--- src/rtl/dmc_cache_array.sv ---
// Tag/data storage for the direct-mapped cache: word read/write with hit/flush/fetch pulses and whole-line fills.
// Optional hit/miss statistics counters are enabled by defining DMC_STATS_EN.
module dmc_cache_array #(
    parameter int BLOCK_SIZE             = 32,
    parameter int NUM_OF_BLOCKS_PER_LINE = 4,
    parameter int NUM_OF_CACHE_LINES     = 4,
    parameter int ADDRESS_SIZE           = 32
) (
    input  logic                                         clk_i,
    input  logic                                         rst_n_i,
    input  logic                                         read_i,
    input  logic                                         write_i,
    input  logic                                         read_line_i,
    input  logic                                         write_line_i,
    input  logic [ADDRESS_SIZE-1:0]                      address_i,
    input  logic [BLOCK_SIZE-1:0]                        data_i,
    input  logic [NUM_OF_BLOCKS_PER_LINE*BLOCK_SIZE-1:0] line_i,
    output logic [BLOCK_SIZE-1:0]                        data_o,
    output logic [NUM_OF_BLOCKS_PER_LINE*BLOCK_SIZE-1:0] line_o,
    output logic [ADDRESS_SIZE-1:0]                      address_o,
    output logic                                         hit_o,
    output logic                                         read_flush_o,
    output logic                                         read_fetch_o,
    output logic                                         write_flush_o,
    output logic                                         write_fetch_o
`ifdef DMC_STATS_EN
    ,
    output logic [31:0]                                  hit_count_o,
    output logic [31:0]                                  miss_count_o
`endif
);

    localparam int OFF = $clog2(NUM_OF_BLOCKS_PER_LINE);
    localparam int IDX = $clog2(NUM_OF_CACHE_LINES);
    localparam int TAG = ADDRESS_SIZE - OFF - IDX;
    localparam int LW  = NUM_OF_BLOCKS_PER_LINE * BLOCK_SIZE;

    logic [NUM_OF_CACHE_LINES-1:0] valid_q;
    logic [NUM_OF_CACHE_LINES-1:0] dirty_q;
    logic [TAG-1:0]                tag_q  [NUM_OF_CACHE_LINES];
    logic [LW-1:0]                 line_q [NUM_OF_CACHE_LINES];

    logic [OFF-1:0] off;
    logic [IDX-1:0] idx;
    logic [TAG-1:0] tag;
    logic           hit;
    logic           dirty_victim;
    logic           do_fill;
    logic           do_write;
    logic           do_read;
    logic           unused_read_line;

    // line_o is always valid, so the line-read strobe carries no information here
    assign unused_read_line = read_line_i;

    assign off          = address_i[0 +: OFF];
    assign idx          = address_i[OFF +: IDX];
    assign tag          = address_i[OFF+IDX +: TAG];
    assign hit          = valid_q[idx] && (tag_q[idx] == tag);
    assign dirty_victim = valid_q[idx] && dirty_q[idx];

    assign do_fill  = write_line_i;
    assign do_write = !write_line_i && write_i;
    assign do_read  = !write_line_i && !write_i && read_i;

    assign line_o    = line_q[idx];
    assign address_o = {tag_q[idx], idx, {OFF{1'b0}}};

    // Tag and data storage carry no reset so they can map onto plain RAM
    always_ff @(posedge clk_i) begin
        if (do_fill) begin
            line_q[idx] <= line_i;
            tag_q[idx]  <= tag;
        end else if (do_write && hit) begin
            line_q[idx][off*BLOCK_SIZE +: BLOCK_SIZE] <= data_i;
        end
    end

    always_ff @(posedge clk_i or negedge rst_n_i) begin
        if (!rst_n_i) begin
            valid_q <= '0;
            dirty_q <= '0;
        end else if (do_fill) begin
            valid_q[idx] <= 1'b1;
            dirty_q[idx] <= 1'b0;
        end else if (do_write && hit) begin
            dirty_q[idx] <= 1'b1;
        end
    end

    // Each response pulse lives for exactly one cycle after the sampling edge
    always_ff @(posedge clk_i or negedge rst_n_i) begin
        if (!rst_n_i) begin
            hit_o         <= 1'b0;
            read_flush_o  <= 1'b0;
            read_fetch_o  <= 1'b0;
            write_flush_o <= 1'b0;
            write_fetch_o <= 1'b0;
            data_o        <= '0;
        end else begin
            hit_o         <= (do_read || do_write) && hit;
            read_flush_o  <= do_read && !hit && dirty_victim;
            read_fetch_o  <= do_read && !hit && !dirty_victim;
            write_flush_o <= do_write && !hit && dirty_victim;
            write_fetch_o <= do_write && !hit && !dirty_victim;
            if (do_read && hit) begin
                data_o <= line_q[idx][off*BLOCK_SIZE +: BLOCK_SIZE];
            end
        end
    end

`ifdef DMC_STATS_EN
    always_ff @(posedge clk_i or negedge rst_n_i) begin
        if (!rst_n_i) begin
            hit_count_o  <= '0;
            miss_count_o <= '0;
        end else if (do_read || do_write) begin
            if (hit && hit_count_o != 32'hFFFF_FFFF) begin
                hit_count_o <= hit_count_o + 32'd1;
            end
            if (!hit && miss_count_o != 32'hFFFF_FFFF) begin
                miss_count_o <= miss_count_o + 32'd1;
            end
        end
    end
`endif

endmodule

--- config.mk ---
export PLATFORM = ihp-sg13g2
export DESIGN_NAME = dmc_cache_array
export DESIGN_NICKNAME = d
export VERILOG_FILES = /design/src/rtl/dmc_cache_array.sv
export SDC_FILE = /design/constraint.sdc
export NUM_CORES = 1
export LEC_CHECK = 0
export ABC_AREA = 1
export ABC_CLOCK_PERIOD_IN_PS = 5300
export BUFFER_PORTS_ARGS = -buffer_cell sg13g2_buf_4
export CORE_UTILIZATION = 45
export DETAILED_ROUTE_END_ITERATION = 8
export SYNTH_ARGS = -nofsm -noshare
export SYNTH_HDL_FRONTEND = slang
export SYNTH_SLANG_ARGS = --single-unit
--- constraint.sdc ---
create_clock -name clk_i -period 5.3 [get_ports clk_i]
set_clock_uncertainty 0.15 [all_clocks]
set_input_delay 1.06 -clock clk_i [delete_from_list [all_inputs] [get_ports clk_i]]
set_output_delay 1.06 -clock clk_i [all_outputs]
set_load 0.02 [all_outputs]
Word-level counts from Yosys, hierarchy flattened
Memory sizes are Yosys's and may differ from the RTL's.
Index checks and enable logic that the tools add are counted.
Widths: inputs -> output; s select.
{"block": "word_totals", "latchBits": 0, "in_bits": 198, "ram_bits": 624, "memories": 2, "output_inout_bits": 197, "rom_bits": 0, "register_bits": 45, "elab_cells": 311}
{"memory": "line_q", "words": 4, "word_bits": 128, "rd": 1, "rd_ports_with_merged_regs": 0, "wr": 1, "line_no": "41", "rtl": "logic [LW-1:0] line_q [NUM_OF_CACHE_LINES];"}
{"memory": "tag_q", "words": 4, "word_bits": 28, "rd": 1, "rd_ports_with_merged_regs": 0, "wr": 1, "line_no": "40", "rtl": "logic [TAG-1:0] tag_q [NUM_OF_CACHE_LINES];"}
{"block": "op_classes", "n_reduce_logical": 21, "n_addsub": 1, "n_mul": 0, "shifts": 3, "n_div": 0, "n_mux": 141, "bitwise": 132, "n_eq_ne": 1, "order_cmp": 2}
{"operator": "$mux 1", "count": 135}
{"operator": "$mux 128", "count": 1}
{"operator": "$or 1x1->1", "count": 128}
{"operator": "$shift 32x34->128 const A", "count": 1}
{"operator": "$shiftx 128x8->32", "count": 1}
{"operator": "$shiftx 32x34->128", "count": 1}
{"operator": "$neg 7->34", "count": 1}
{"operator": "$eq 28x28->1", "count": 1}
{"operator": "$logic_and 1x1->1", "count": 15}
{"operator": "$mux 4", "count": 2}
{"operator": "$or 4x4->4", "count": 2}
{"operator": "$and 4x4->4", "count": 1}
{"operator": "$bmux 1 s2", "count": 2}
{"operator": "$logic_not 1->1", "count": 4}
{"operator": "$not 4->4", "count": 1}
{"operator": "$lt 2x3->1 const B", "count": 1}
{"operator": "$demux 1 s2", "count": 1}
{"operator": "$ge 2x1->1 const B", "count": 1}
{"operator": "$reduce_bool 2->1", "count": 1}
{"operator": "$logic_or 1x1->1", "count": 1}

Logic depth before layout (Yosys ltp)
Gate-level depths: netlist of run 1.
{"block": "depth", "word_depth": 8, "mapped_depth": 22, "ltp_nobuf": 17}

Worst setup path before layout of run 1
OpenSTA, ideal clock, no wires.
{"block": "synth_timing", "kind": "input to output", "from": "in address_i[3]", "to": "out line_o[19]", "n_path_buf": 6, "arrival_time_ns": 1.951, "stages": 9, "required_ns": 4.090, "slack_ns": 2.139, "path_cell_list": "buf_16 -> nor2_2 -> buf_8 -> buf_16 -> buf_16 -> buf_1 -> buf_1 -> a22oi_1 -> nand2_1"}
{"block": "synth_between", "elab_chain_cells": 1}
{"element": "from (decl)", "line_no": "15", "rtl": "input logic [ADDRESS_SIZE-1:0] address_i,"}
{"element": "$mem_v2 4x128"}
{"element": "to (decl)", "line_no": "19", "rtl": "output logic [NUM_OF_BLOCKS_PER_LINE*BLOCK_SIZE-1:0] line_o,"}
Every way passes these cells.

Final worst setup path of run 1
{"block": "layout_timing", "from": "in address_i[3]", "to": "out line_o[30]"}
The elaborated chain is that of the path after synthesis.

==> results of run 1 <==
## power groups by stage
stage / Combinational [mW] / Sequential, mW / Clock (mW)
finish: 2.04 / 8.01 / 4.73
global route: 2.22 / 8.06 / 4.91
CTS: 2.04 / 8.01 / 4.73
detailed placement: 2.03 / 8.05 / 0
global placement: 1.99 / 8.04 / 0
floorplan: 1.34 / 7.98 / 0
## sequential cells by signal, summed over array words and instances, names as in the netlist
name           cells
read_fetch_o       1
valid_q            4
write_flush_o      1
tag_q            112
hit_o              1
data_o            32
dirty_q            4
line_q           512
write_fetch_o      1
read_flush_o       1
## path summary, 6_finish.rpt
kind | startpoint | to | cells past startpoint
max | address_i[3] | line_o[30] | 12
min | line_q[1][124]$_DFFE_PP_ | line_q[1][124]$_DFFE_PP_ | 2
max reg2reg | tag_q[3][25]$_DFFE_PP_ | line_q[2][31]$_DFFE_PP_ | 16
min reg2reg | line_q[1][124]$_DFFE_PP_ | line_q[1][124]$_DFFE_PP_ | 2
max in group asynchronous | rst_n_i | data_o[0]$_DFFE_PN0P_ | 4
min in group asynchronous | rst_n_i | data_o[8]$_DFFE_PN0P_ | 1
## stage by stage
step	hold WS [ns]	worst slack [ns]	cell area, um^2	instances
after floorplan	0.1119	2.139	74190	4879
after global placement	0.1258	0.6714	76500	5345
after detailed placement	0.1310	0.5990	76500	5345
after CTS	0.1393	0.7588	81650	5459
after global routing	0.1478	0.5640	81650	5459
final	0.1407	0.7870	81650	5459
## routing by layer
metal | up-vias | global-route usage [%]
Metal1 | 15870 | -
Metal2 | 14280 | 28.59
Metal3 | 722 | 21.28
Metal4 | 13 | 0.1839
Metal5 | - | 0
## tightest hold or removal path: stages, from the launching register on
cell and delay [ns]:
dfrbpq_1 0.18, nand2_2 0.04, nand2_2 0.04
## area by class of cell
| class | count | area, um^2 |
|---|---|---|
| fillers | 8711 | 71410 |
| flip-flops and latches | 669 | 32770 |
| multi-input cells | 3138 | 29890 |
| repair buffers | 775 | 8499 |
| clock buffers | 114 | 5149 |
| tie cells | 626 | 4543 |
| inverters | 137 | 792.9 |
## placed cells by master (no fill, tap or decap), types with 3 or more instances in the layout
master    Yosys  routed
nand2_2    1329    1329
nand2_1     840     840
dfrbpq_1    669     669
tiehi         1     624
buf_4        38     392
buf_1       110     367
a22oi_1     284     284
nand3_1     193     193
nor2_1      182     182
inv_1       132     132
a21oi_1     132     132
buf_16       55     113
nor2_2       41      41
o21ai_1      28      28
and2_1       22      22
a21oi_2      16      16
buf_2        11      16
nor2b_1      15      15
xnor2_1      15      15
nor3_1       12      12
a21o_1        8       8
a221oi_1      8       8
and3_1        4       4
inv_2         3       3
## logic make-up (layout without fill, tap and decap cells)
group           Yosys count  in the layout  synth area share, %
compound gates          476            476                7.154
xor+xnor                 15             15               0.3126
buf+inv                 446           1026                10.02
flops                   669            669                47.06
other cells               2            626              0.02084
simple gates           2647           2647                35.44
==> run_results.csv, run 1 <==
group,metric,value,unit
drt,ant_nets,0,
sta,fmax,0.2216,GHz
drt,route.metal3.wl,84470,um
sta,slew_viol_final,0,
drt,wire_per_inst,32.80,um
grt,antenna_found_initial,1,
cts,cts_resized,0,
pwr,share_comb_of_total_power,13.8,%
setup_path,cp_slowest_stage_delay,0.29,ns
status,status,"complete, but fails checks",
cts,cts_buffer_depth,3,
setup_path,critPathTopFamily,"buffers and inverters",
yosys,synth.distinct_cells,35,
sta,final_hold_viol_count,0,
cts,postCtsHoldBufs,0,
drt,wl_metal2,87820,um
yosys,yosys_warnings,1,
cts,h-tree-depth,4,
drt,dr.pass1.iters,5,
drt,vias_per_cell,5.658,
drt,top_layer,"Metal5",
setup_path,reg2reg_setup_slack,2.36,ns
cts,clk_pin_slew,0.02,ns
pwr,power.leakage,4990,nW
yosys,synth_most_common_cell,"nand2_2",
grt,grt_max_degree,17,
grt,grt_pass1_wl,254900,um
cts,insertion_delay,0.35,ns
setup_path,endpoint_kind,"output pin",
floorplan,initial_core_util,45.51,%
sta,tightest_slew,0.5747,ns
cts,numCtsBuffers,101,
pwr,intPower,11.64,mW
setup_path,startpoint_type,"input port",
yosys,synth_seq_cells,669,
setup_path,cp_slowest_cell,"buf_1",
yosys,yosysSeqAreaShare,47.06,%
grt,grt.overflow.total,0,
pwr,ir_drop,9.178,mV
finish,drive_above_1_share,35.10,%
sta,tns,0,ns
setup_path,cp_cell_sequence,"buf_4, inv_16, nor2_2, buf_1, buf_1, buf_1, buf_1, buf_1, buf_1, a22oi_1, nand2_1, buf_4",
finish,nNetsFinal,5646,
placement,dp_hpwl,144900,um
drt,wl,179000,um
sta,min_period_over_period,85.15,%
sta,fin_crit,4.513,ns
floorplan,core,153100,um^2
yosys,synth_top_cell_area_share,47.06,%
yosys,syn-instance-count,4255,
yosys,synth_common_cells,"nand2_2 (1329), nand2_1 (840), dfrbpq_1 (669)",
setup_path,crit_top_cell,"buf_1",
yosys,synth_ff_type,"dfrbpq_1",
grt,grt_pass1_vias,31950,
yosys,synth_area_leaders,"dfrbpq_1 (47%), nand2_2 (21%), nand2_1 (8.8%)",
pwr,p_per_area,181.0,nW/um^2
drt,route.metal4.wl,6575,um
pwr,p_total,14.78,mW
setup_path,crit_buf_inv,9,
placement,port_buffers,391,
setup_path,worstPathRequired,4.09,ns
cts,cts_num_sinks,669,
pwr,netSwitchingPower,3.131,mW
drt,drc,0,
floorplan,io_pins,395,
cts,root_buffer,"buf_16",
yosys,synth_area_leader_cell,"dfrbpq_1",
floorplan,die_y,428.4,um
worst_hold_path,hold_path_class,"reg -> reg",
floorplan,dieArea,183600,um^2
sta,slew_headroom,77.08,%
sta,setup_violations,0,
placement,routabilityCongestion,0.5309,
drt,drt_iter0_markers,1848,
cts,cts_tree,"done",
sta,drv_fanout,1,
setup_path,worstPathMaxFanout,8,
yosys,syn_area,69660,um^2
drt,via_count,30890,
finish,antenna_cells,0,
pwr,power.share.switching,21.19,%
yosys,syn_area_per_cell,16.37,um^2
flow_run,drv_cap,0,
floorplan,fp-row-count,103,
finish,postLayoutCoreUtil,53.35,%
pwr,clock_power_share,32.0,%
floorplan,die_w,428.4,um
finish,syn2layout_area_growth,17.21,%
sta,rsz0062_at_grt,"no",
status,violations,"fanout limit",
cts,cts_setup_buffers,0,
grt,grt_use_total,12.37,%
setup_path,path_class,"in -> out",
pwr,p_seq_share,54.2,%
floorplan,taps,0,
setup_path,cp.arrival,3.30,ns
No activity file was read; power rests on OpenSTA's default activity.
==> inputs of run 2 (changes only) <==
- ABC_AREA: 1 -> default
==> run 2 against run 1 <==
The run still ends with fanout limit unresolved. Synthesized cell count grew 3.7%. Sequential share of layout area shrank 4.9 points. Clock-buffer cell count is the same. Critical path type unchanged.
==> run_results.csv, run 2 <==
group,metric,value,unit
drt,wl,189800,um
grt,grt_max_degree,17,
status,status,"complete, but fails checks",
yosys,yosysSeqAreaShare,41.38,%
floorplan,initial_core_util,45.45,%
worst_hold_path,hold_path_class,"reg -> reg",
yosys,synth_top_cell_area_share,41.38,%
cts,cts_resized,0,
drt,ant_nets,0,
finish,final_cells,5616,
drt,drc,0,
yosys,synth.distinct_cells,35,
sta,tightest_slew,0.7161,ns
status,violations,"fanout limit",
setup_path,worstPathMaxFanout,8,
worst_hold_path,worstHoldPathCells,1,
yosys,synth_ff_type,"dfrbpq_1",
drt,route.metal3.wl,84950,um
worst_hold_path,hold_path_end,"valid_q[0]$_DFFE_PN0P_",
sta,final_hold_viol_count,0,
yosys,yosys_warnings,1,
finish,final_cell_mix,"nor2_1 (1679), dfrbpq_1 (669), mux2_1 (658)",
worst_hold_path,hold_start,"valid_q[0]$_DFFE_PN0P_",
pwr,power.leakage,5669,nW
placement,dp.cells,5502,
cts,clk_pin_slew,0.03,ns
floorplan,taps,0,
drt,route.metal4.wl,4056,um
setup_path,worstPathRequired,4.09,ns
yosys,synth_common_cells,"nor2_1 (1679), dfrbpq_1 (669), mux2_1 (658)",
sta,fmax,0.2335,GHz
cts,cts_num_sinks,669,
setup_path,reg2reg_setup_slack,2.40,ns
pwr,share_comb_of_total_power,15.4,%
yosys,syn_area,79200,um^2
floorplan,fp-row-count,110,
flow_run,drv_cap,0,
yosys,synth_area_leader_cell,"dfrbpq_1",
cts,cts_tree,"done",
placement,dp_hpwl,148500,um
setup_path,rr_worst_depth,10,
drt,wl_metal2,100700,um
sta,drv_fanout,1,
sta,setup_violations,0,
drt,dr.pass1.iters,5,
finish,layout_commonest_cell,"nor2_1",
floorplan,io_pins,395,
cts,cts_setup_buffers,0,
finish,multi_input_area,41180,um^2
finish,largest_reg_flops,512,
floorplan,die_y,454.5,um
setup_path,r2r-start,"tag_q[1][6]$_DFFE_PP_",
cts,h-tree-depth,4,
grt,grt_pass1_wl,278900,um
pwr,p_per_area,161.0,nW/um^2
pwr,intPower,11.87,mW
drt,wire_per_inst,33.80,um
finish,reg_top3,"line_q x512, tag_q x112, data_o x32",
finish,seqCellArea,32770,um^2
sta,fin_crit,4.283,ns
floorplan,die_w,454.5,um
grt,antenna_found_initial,2,
yosys,synth_seq_cells,669,
setup_path,cp.arrival,3.07,ns
setup_path,timing.rr.end,"line_q[0][83]$_DFFE_PP_",
placement,port_buffers,391,
finish,antenna_cells,0,
sta,min_period_over_period,80.81,%
pwr,netSwitchingPower,3.115,mW
placement,routabilityCongestion,0.5344,
cts,numCtsBuffers,101,
sta,tns,0,ns
floorplan,core,174200,um^2
cts,postCtsHoldBufs,0,
sta,slew_viol_final,0,
grt,grt_pass1_vias,35080,
grt,grt_use_total,11.61,%
cts,insertion_delay,0.36,ns
sta,rsz0062_at_grt,"no",
pwr,power.share.switching,20.78,%
cts,root_buffer,"buf_16",
sta,slew_headroom,71.44,%
finish,syn2layout_area_growth,17.52,%
yosys,synth_area_leaders,"dfrbpq_1 (41%), nor2_1 (15%), mux2_1 (15%)",
setup_path,startpoint_type,"input port",
grt,grt.overflow.total,0,
drt,top_layer,"Metal5",
floorplan,dieArea,206600,um^2
pwr,ir_drop,4.555,mV
finish,largest-register,"line_q",
setup_path,endpoint_kind,"output pin",
yosys,synth_most_common_cell,"nor2_1",
setup_path,path_class,"in -> out",
yosys,syn-instance-count,4411,
drt,via_count,33710,
yosys,syn_area_per_cell,17.95,um^2
cts,cts_buffer_depth,3,
pwr,clock_power_share,31.8,%
drt,vias_per_cell,6.002,
pwr,p_seq_share,52.8,%
drt,drt_iter0_markers,1561,
finish,nNetsFinal,5803,
finish,num-fill-cells,9496,
finish,drive_above_1_share,16.17,%
run 2: cell count changes in the layout (fill, tap and decap cells not counted), moves of 128 or more:
cell / delta
mux4_1: +184
nor3_1: +152
mux2_1: +658
nand2b_1: +134
nand2_2: -1329
nand3_1: -182
nand2_1: -812
nor2_1: +1497
nor3_2: +359
a22oi_1: -278
a21oi_1: -128
run 2: layout make-up:
| class | count | share of cell area [%] |
|---|---|---|
| flip-flops and latches | 669 | 35.21 |
| multi-input cells | 3318 | 44.25 |
| repair buffers | 878 | 10.06 |
| inverters | 11 | 0.06628 |
| tie cells | 626 | 4.882 |
| clock buffers | 114 | 5.533 |
run 2: cell families (layout without fill, tap and decap cells):
kind of cell | after synthesis | after routing | synth area share, %
DFF | 669 | 669 | 41.38
and+or+nand+nor | 2418 | 2418 | 27.20
AOI/OAI and AO/OA | 32 | 32 | 0.3915
buffers and inverters | 422 | 1003 | 6.600
xor gates and xnor gates | 26 | 26 | 0.4765
other | 2 | 626 | 0.01833
muxes | 842 | 842 | 23.93
run 2: routing by layer:
layer | vias to the layer above | global-route usage (%)
Metal3 | 571 | 18.85
Metal1 | 17390 | -
Metal5 | - | 0
Metal4 | 6 | 0.1681
Metal2 | 15750 | 28.25
run 2: per-stage QoR:
stage               hold slack [ns]  area, um^2  util [%]  worst slack (ns)  power, mW
global placement             0.1207       87920     50.46            0.8438      10.20
floorplan                    0.1123       83730         -             1.899      9.421
finish                       0.1315       93070     53.42             1.017      14.99
CTS                          0.1338       93070     53.42            0.9709      15.01
detailed placement           0.1256       87920     50.46            0.8337      10.26
global route                 0.1464       93070     53.42            0.8692      15.45
run 2: power groups by stage:
stage | sequential (mW) | clock, mW | combinational, mW
final | 7.91 | 4.77 | 2.30
after global routing | 7.96 | 4.98 | 2.50
after CTS | 7.91 | 4.79 | 2.31
after detailed placement | 7.96 | 0 | 2.30
after global placement | 7.94 | 0 | 2.26
after floorplan | 7.85 | 0 | 1.57
run 2: how the worst max path moves through the flow:
stage            startpoint                       to  slack, ns  cells after the start
3_3_place_gp   address_i[2]  line_q[2][13]$_DFFE_PP_       0.84                     15
3_5_place_dp   address_i[2]  line_q[2][84]$_DFFE_PP_       0.83                     14
6_report       address_i[2]               line_o[46]       1.02                      8
2_1_floorplan  address_i[3]              line_o[100]       1.90                      6
5_1_grt        address_i[2]               line_o[46]       0.87                      8
4_1_cts        address_i[2]               line_o[46]       0.97                      8
run 2: critical path, cell delays in order:
cell	delay (ns)
buf_4	0.08
buf_2	0.16
buf_1	0.30
buf_2	0.27
buf_1	0.35
buf_1	0.34
mux4_1	0.37
buf_4	0.12
==> inputs of run 3 (changes only) <==
- ABC_CLOCK_PERIOD_IN_PS: 5300 -> 4200
- clock period: 5.3 -> 4.2 ns (I/O delays scaled with it)
==> run 3 against run 2 <==
The flow still finishes with violations (fanout limit). Worst setup slack worse by 0.51 ns. Largest cell class unchanged. Routed wire length grew 0.56%. Critical endpoint is now line_o[49]. Clock-buffer cell count shrank 1. Via count grew 0.34%. Sequential cell count did not move. Die area unchanged. Hold slack worse by 0.0035 ns. Clock power up 26%. Core utilization rose by 0.24 points.
==> run_results.csv, run 3 (synthesis results as in run 2) <==
group,metric,value,unit
cts,insertion_delay,0.36,ns
sta,rsz0062_at_grt,"no",
finish,largest_reg_flops,512,
setup_path,cp_slowest_cell,"buf_1",
cts,clk_pin_slew,0.02,ns
drt,vias_per_cell,5.971,
drt,via_count,33820,
finish,final_cell_mix,"nor2_1 (1679), dfrbpq_1 (669), mux2_1 (658)",
finish,syn2layout_area_growth,18.05,%
grt,grt_pass1_wl,280400,um
worst_hold_path,hold_start,"valid_q[0]$_DFFE_PN0P_",
cts,cts_tree,"done",
setup_path,rr_worst_depth,11,
setup_path,r2r-start,"tag_q[1][6]$_DFFE_PP_",
setup_path,endpoint_kind,"output pin",
setup_path,cp_cell_sequence,"buf_4, buf_2, buf_1, buf_4, buf_1, buf_1, mux4_1, buf_4",
sta,slew_viol_final,0,
cts,cts_num_sinks,669,
worst_hold_path,hold_path_class,"reg -> reg",
grt,metal2_usage,28.19,%
sta,drv_fanout,1,
floorplan,initial_core_util,45.45,%
grt,antenna_found_initial,0,
sta,setup_violations,0,
setup_path,cp_slowest_stage_delay,0.35,ns
placement,dp_hpwl,149500,um
sta,tightest_slew,0.7231,ns
drt,wire_per_inst,33.69,um
setup_path,timing.rr.end,"line_q[1][73]$_DFFE_PP_",
finish,reg_top3,"line_q x512, tag_q x112, data_o x32",
setup_path,cp.arrival,2.70,ns
cts,cts_resized,0,
grt,grt_use_total,11.69,%
pwr,power.leakage,5658,nW
grt,grt.overflow.total,0,
drt,drc,0,
cts,postCtsHoldBufs,0,
cts,h-tree-depth,4,
setup_path,reg2reg_setup_slack,1.56,ns
worst_hold_path,worstHoldPathCells,1,
floorplan,core,174200,um^2
finish,antenna_cells,0,
sta,min_period_over_period,87.82,%
drt,wl,190900,um
setup_path,worstPathMaxFanout,8,
grt,metal4_usage,0.07604,%
placement,routabilityCongestion,0.5361,
finish,seqCellArea,32770,um^2
sta,final_hold_viol_count,0,
cts,cts_buffer_depth,3,
status,status,"complete, but fails checks",
finish,multi_input_area,41180,um^2
finish,drive_above_1_share,16.38,%
floorplan,dieArea,206600,um^2
drt,drt_iter0_markers,1581,
pwr,ir_drop,3.967,mV
status,violations,"fanout limit",
sta,tns,0,ns
floorplan,die_y,454.5,um
finish,final_cells,5665,
cts,root_buffer,"buf_16",
worst_hold_path,hold_path_end,"valid_q[0]$_DFFE_PN0P_",
finish,layout_commonest_cell,"nor2_1",
placement,dp.cells,5550,
grt,grt_util_metal3,19.28,%
cts,cts_setup_buffers,0,
sta,fmax,0.2711,GHz
cts,numCtsBuffers,101,
setup_path,worstPathRequired,3.21,ns
grt,top_usage_layer,"Metal2",
floorplan,taps,0,
drt,dr.pass1.iters,5,
setup_path,path_class,"in -> out",
floorplan,fp-row-count,110,
grt,grt_max_degree,17,
setup_path,startpoint_type,"input port",
finish,num-fill-cells,9446,
sta,slew_headroom,71.16,%
placement,port_buffers,391,
pwr,p_per_area,202.1,nW/um^2
placement,place_area,88350,um^2
flow_run,drv_cap,0,
floorplan,die_w,454.5,um
finish,nNetsFinal,5851,
floorplan,io_pins,395,
drt,ant_nets,0,
grt,grt_pass1_vias,35100,
finish,final_area,93490,um^2
sta,fin_crit,3.688,ns
finish,largest-register,"line_q",
## run 3: worst max-delay path by stage
stage | start | end | slack [ns] | cells past startpoint
floorplan | address_i[3] | line_o[100] | 1.24 | 6
global placement | address_i[2] | line_o[113] | 0.47 | 8
detailed placement | address_i[2] | line_q[2][106]$_DFFE_PP_ | 0.45 | 14
CTS | address_i[2] | line_o[113] | 0.49 | 8
global route | address_i[2] | line_o[113] | 0.36 | 8
finish | address_i[2] | line_o[49] | 0.51 | 8
## run 3: per-layer routing
metal / vias to the layer above / routed length [um]
Metal1: 17490 / -
Metal2: 15790 / 100300
Metal3: 540 / 86680
Metal4: 2 / 3899
Metal5: - / 20
## run 3: critical path: cells and delay by family
kind	cells	cell delay [ns]
buffers and inverters	7	1.52
multiplexers	1	0.34
## run 3: final cells by class
cell class	count	area share, %
clock buffers	113	5.483
multi-input cells	3318	44.05
clock inverters	2	0.01359
tie cells	626	4.860
flip-flops and latches	669	35.06
repair buffers	926	10.47
inverters	11	0.06599
## run 3: through the flow
step	utilization [%]	total power, mW	hold WS (ns)	setup slack, ns
after CTS	53.66	18.93	0.1310	0.4851
after global routing	53.66	19.49	0.1432	0.3644
after floorplan	-	11.89	0.1123	1.239
final	53.66	18.90	0.1280	0.5116
after global placement	50.71	12.89	0.1206	0.4736
after detailed placement	50.71	12.96	0.1244	0.4530
## run 3: power breakdown
part	total, mW	switching (mW)	internal [mW]
combinational	2.92	1.47	1.45
sequential	9.98	0.369	9.62
clock	5.99	2.08	3.90
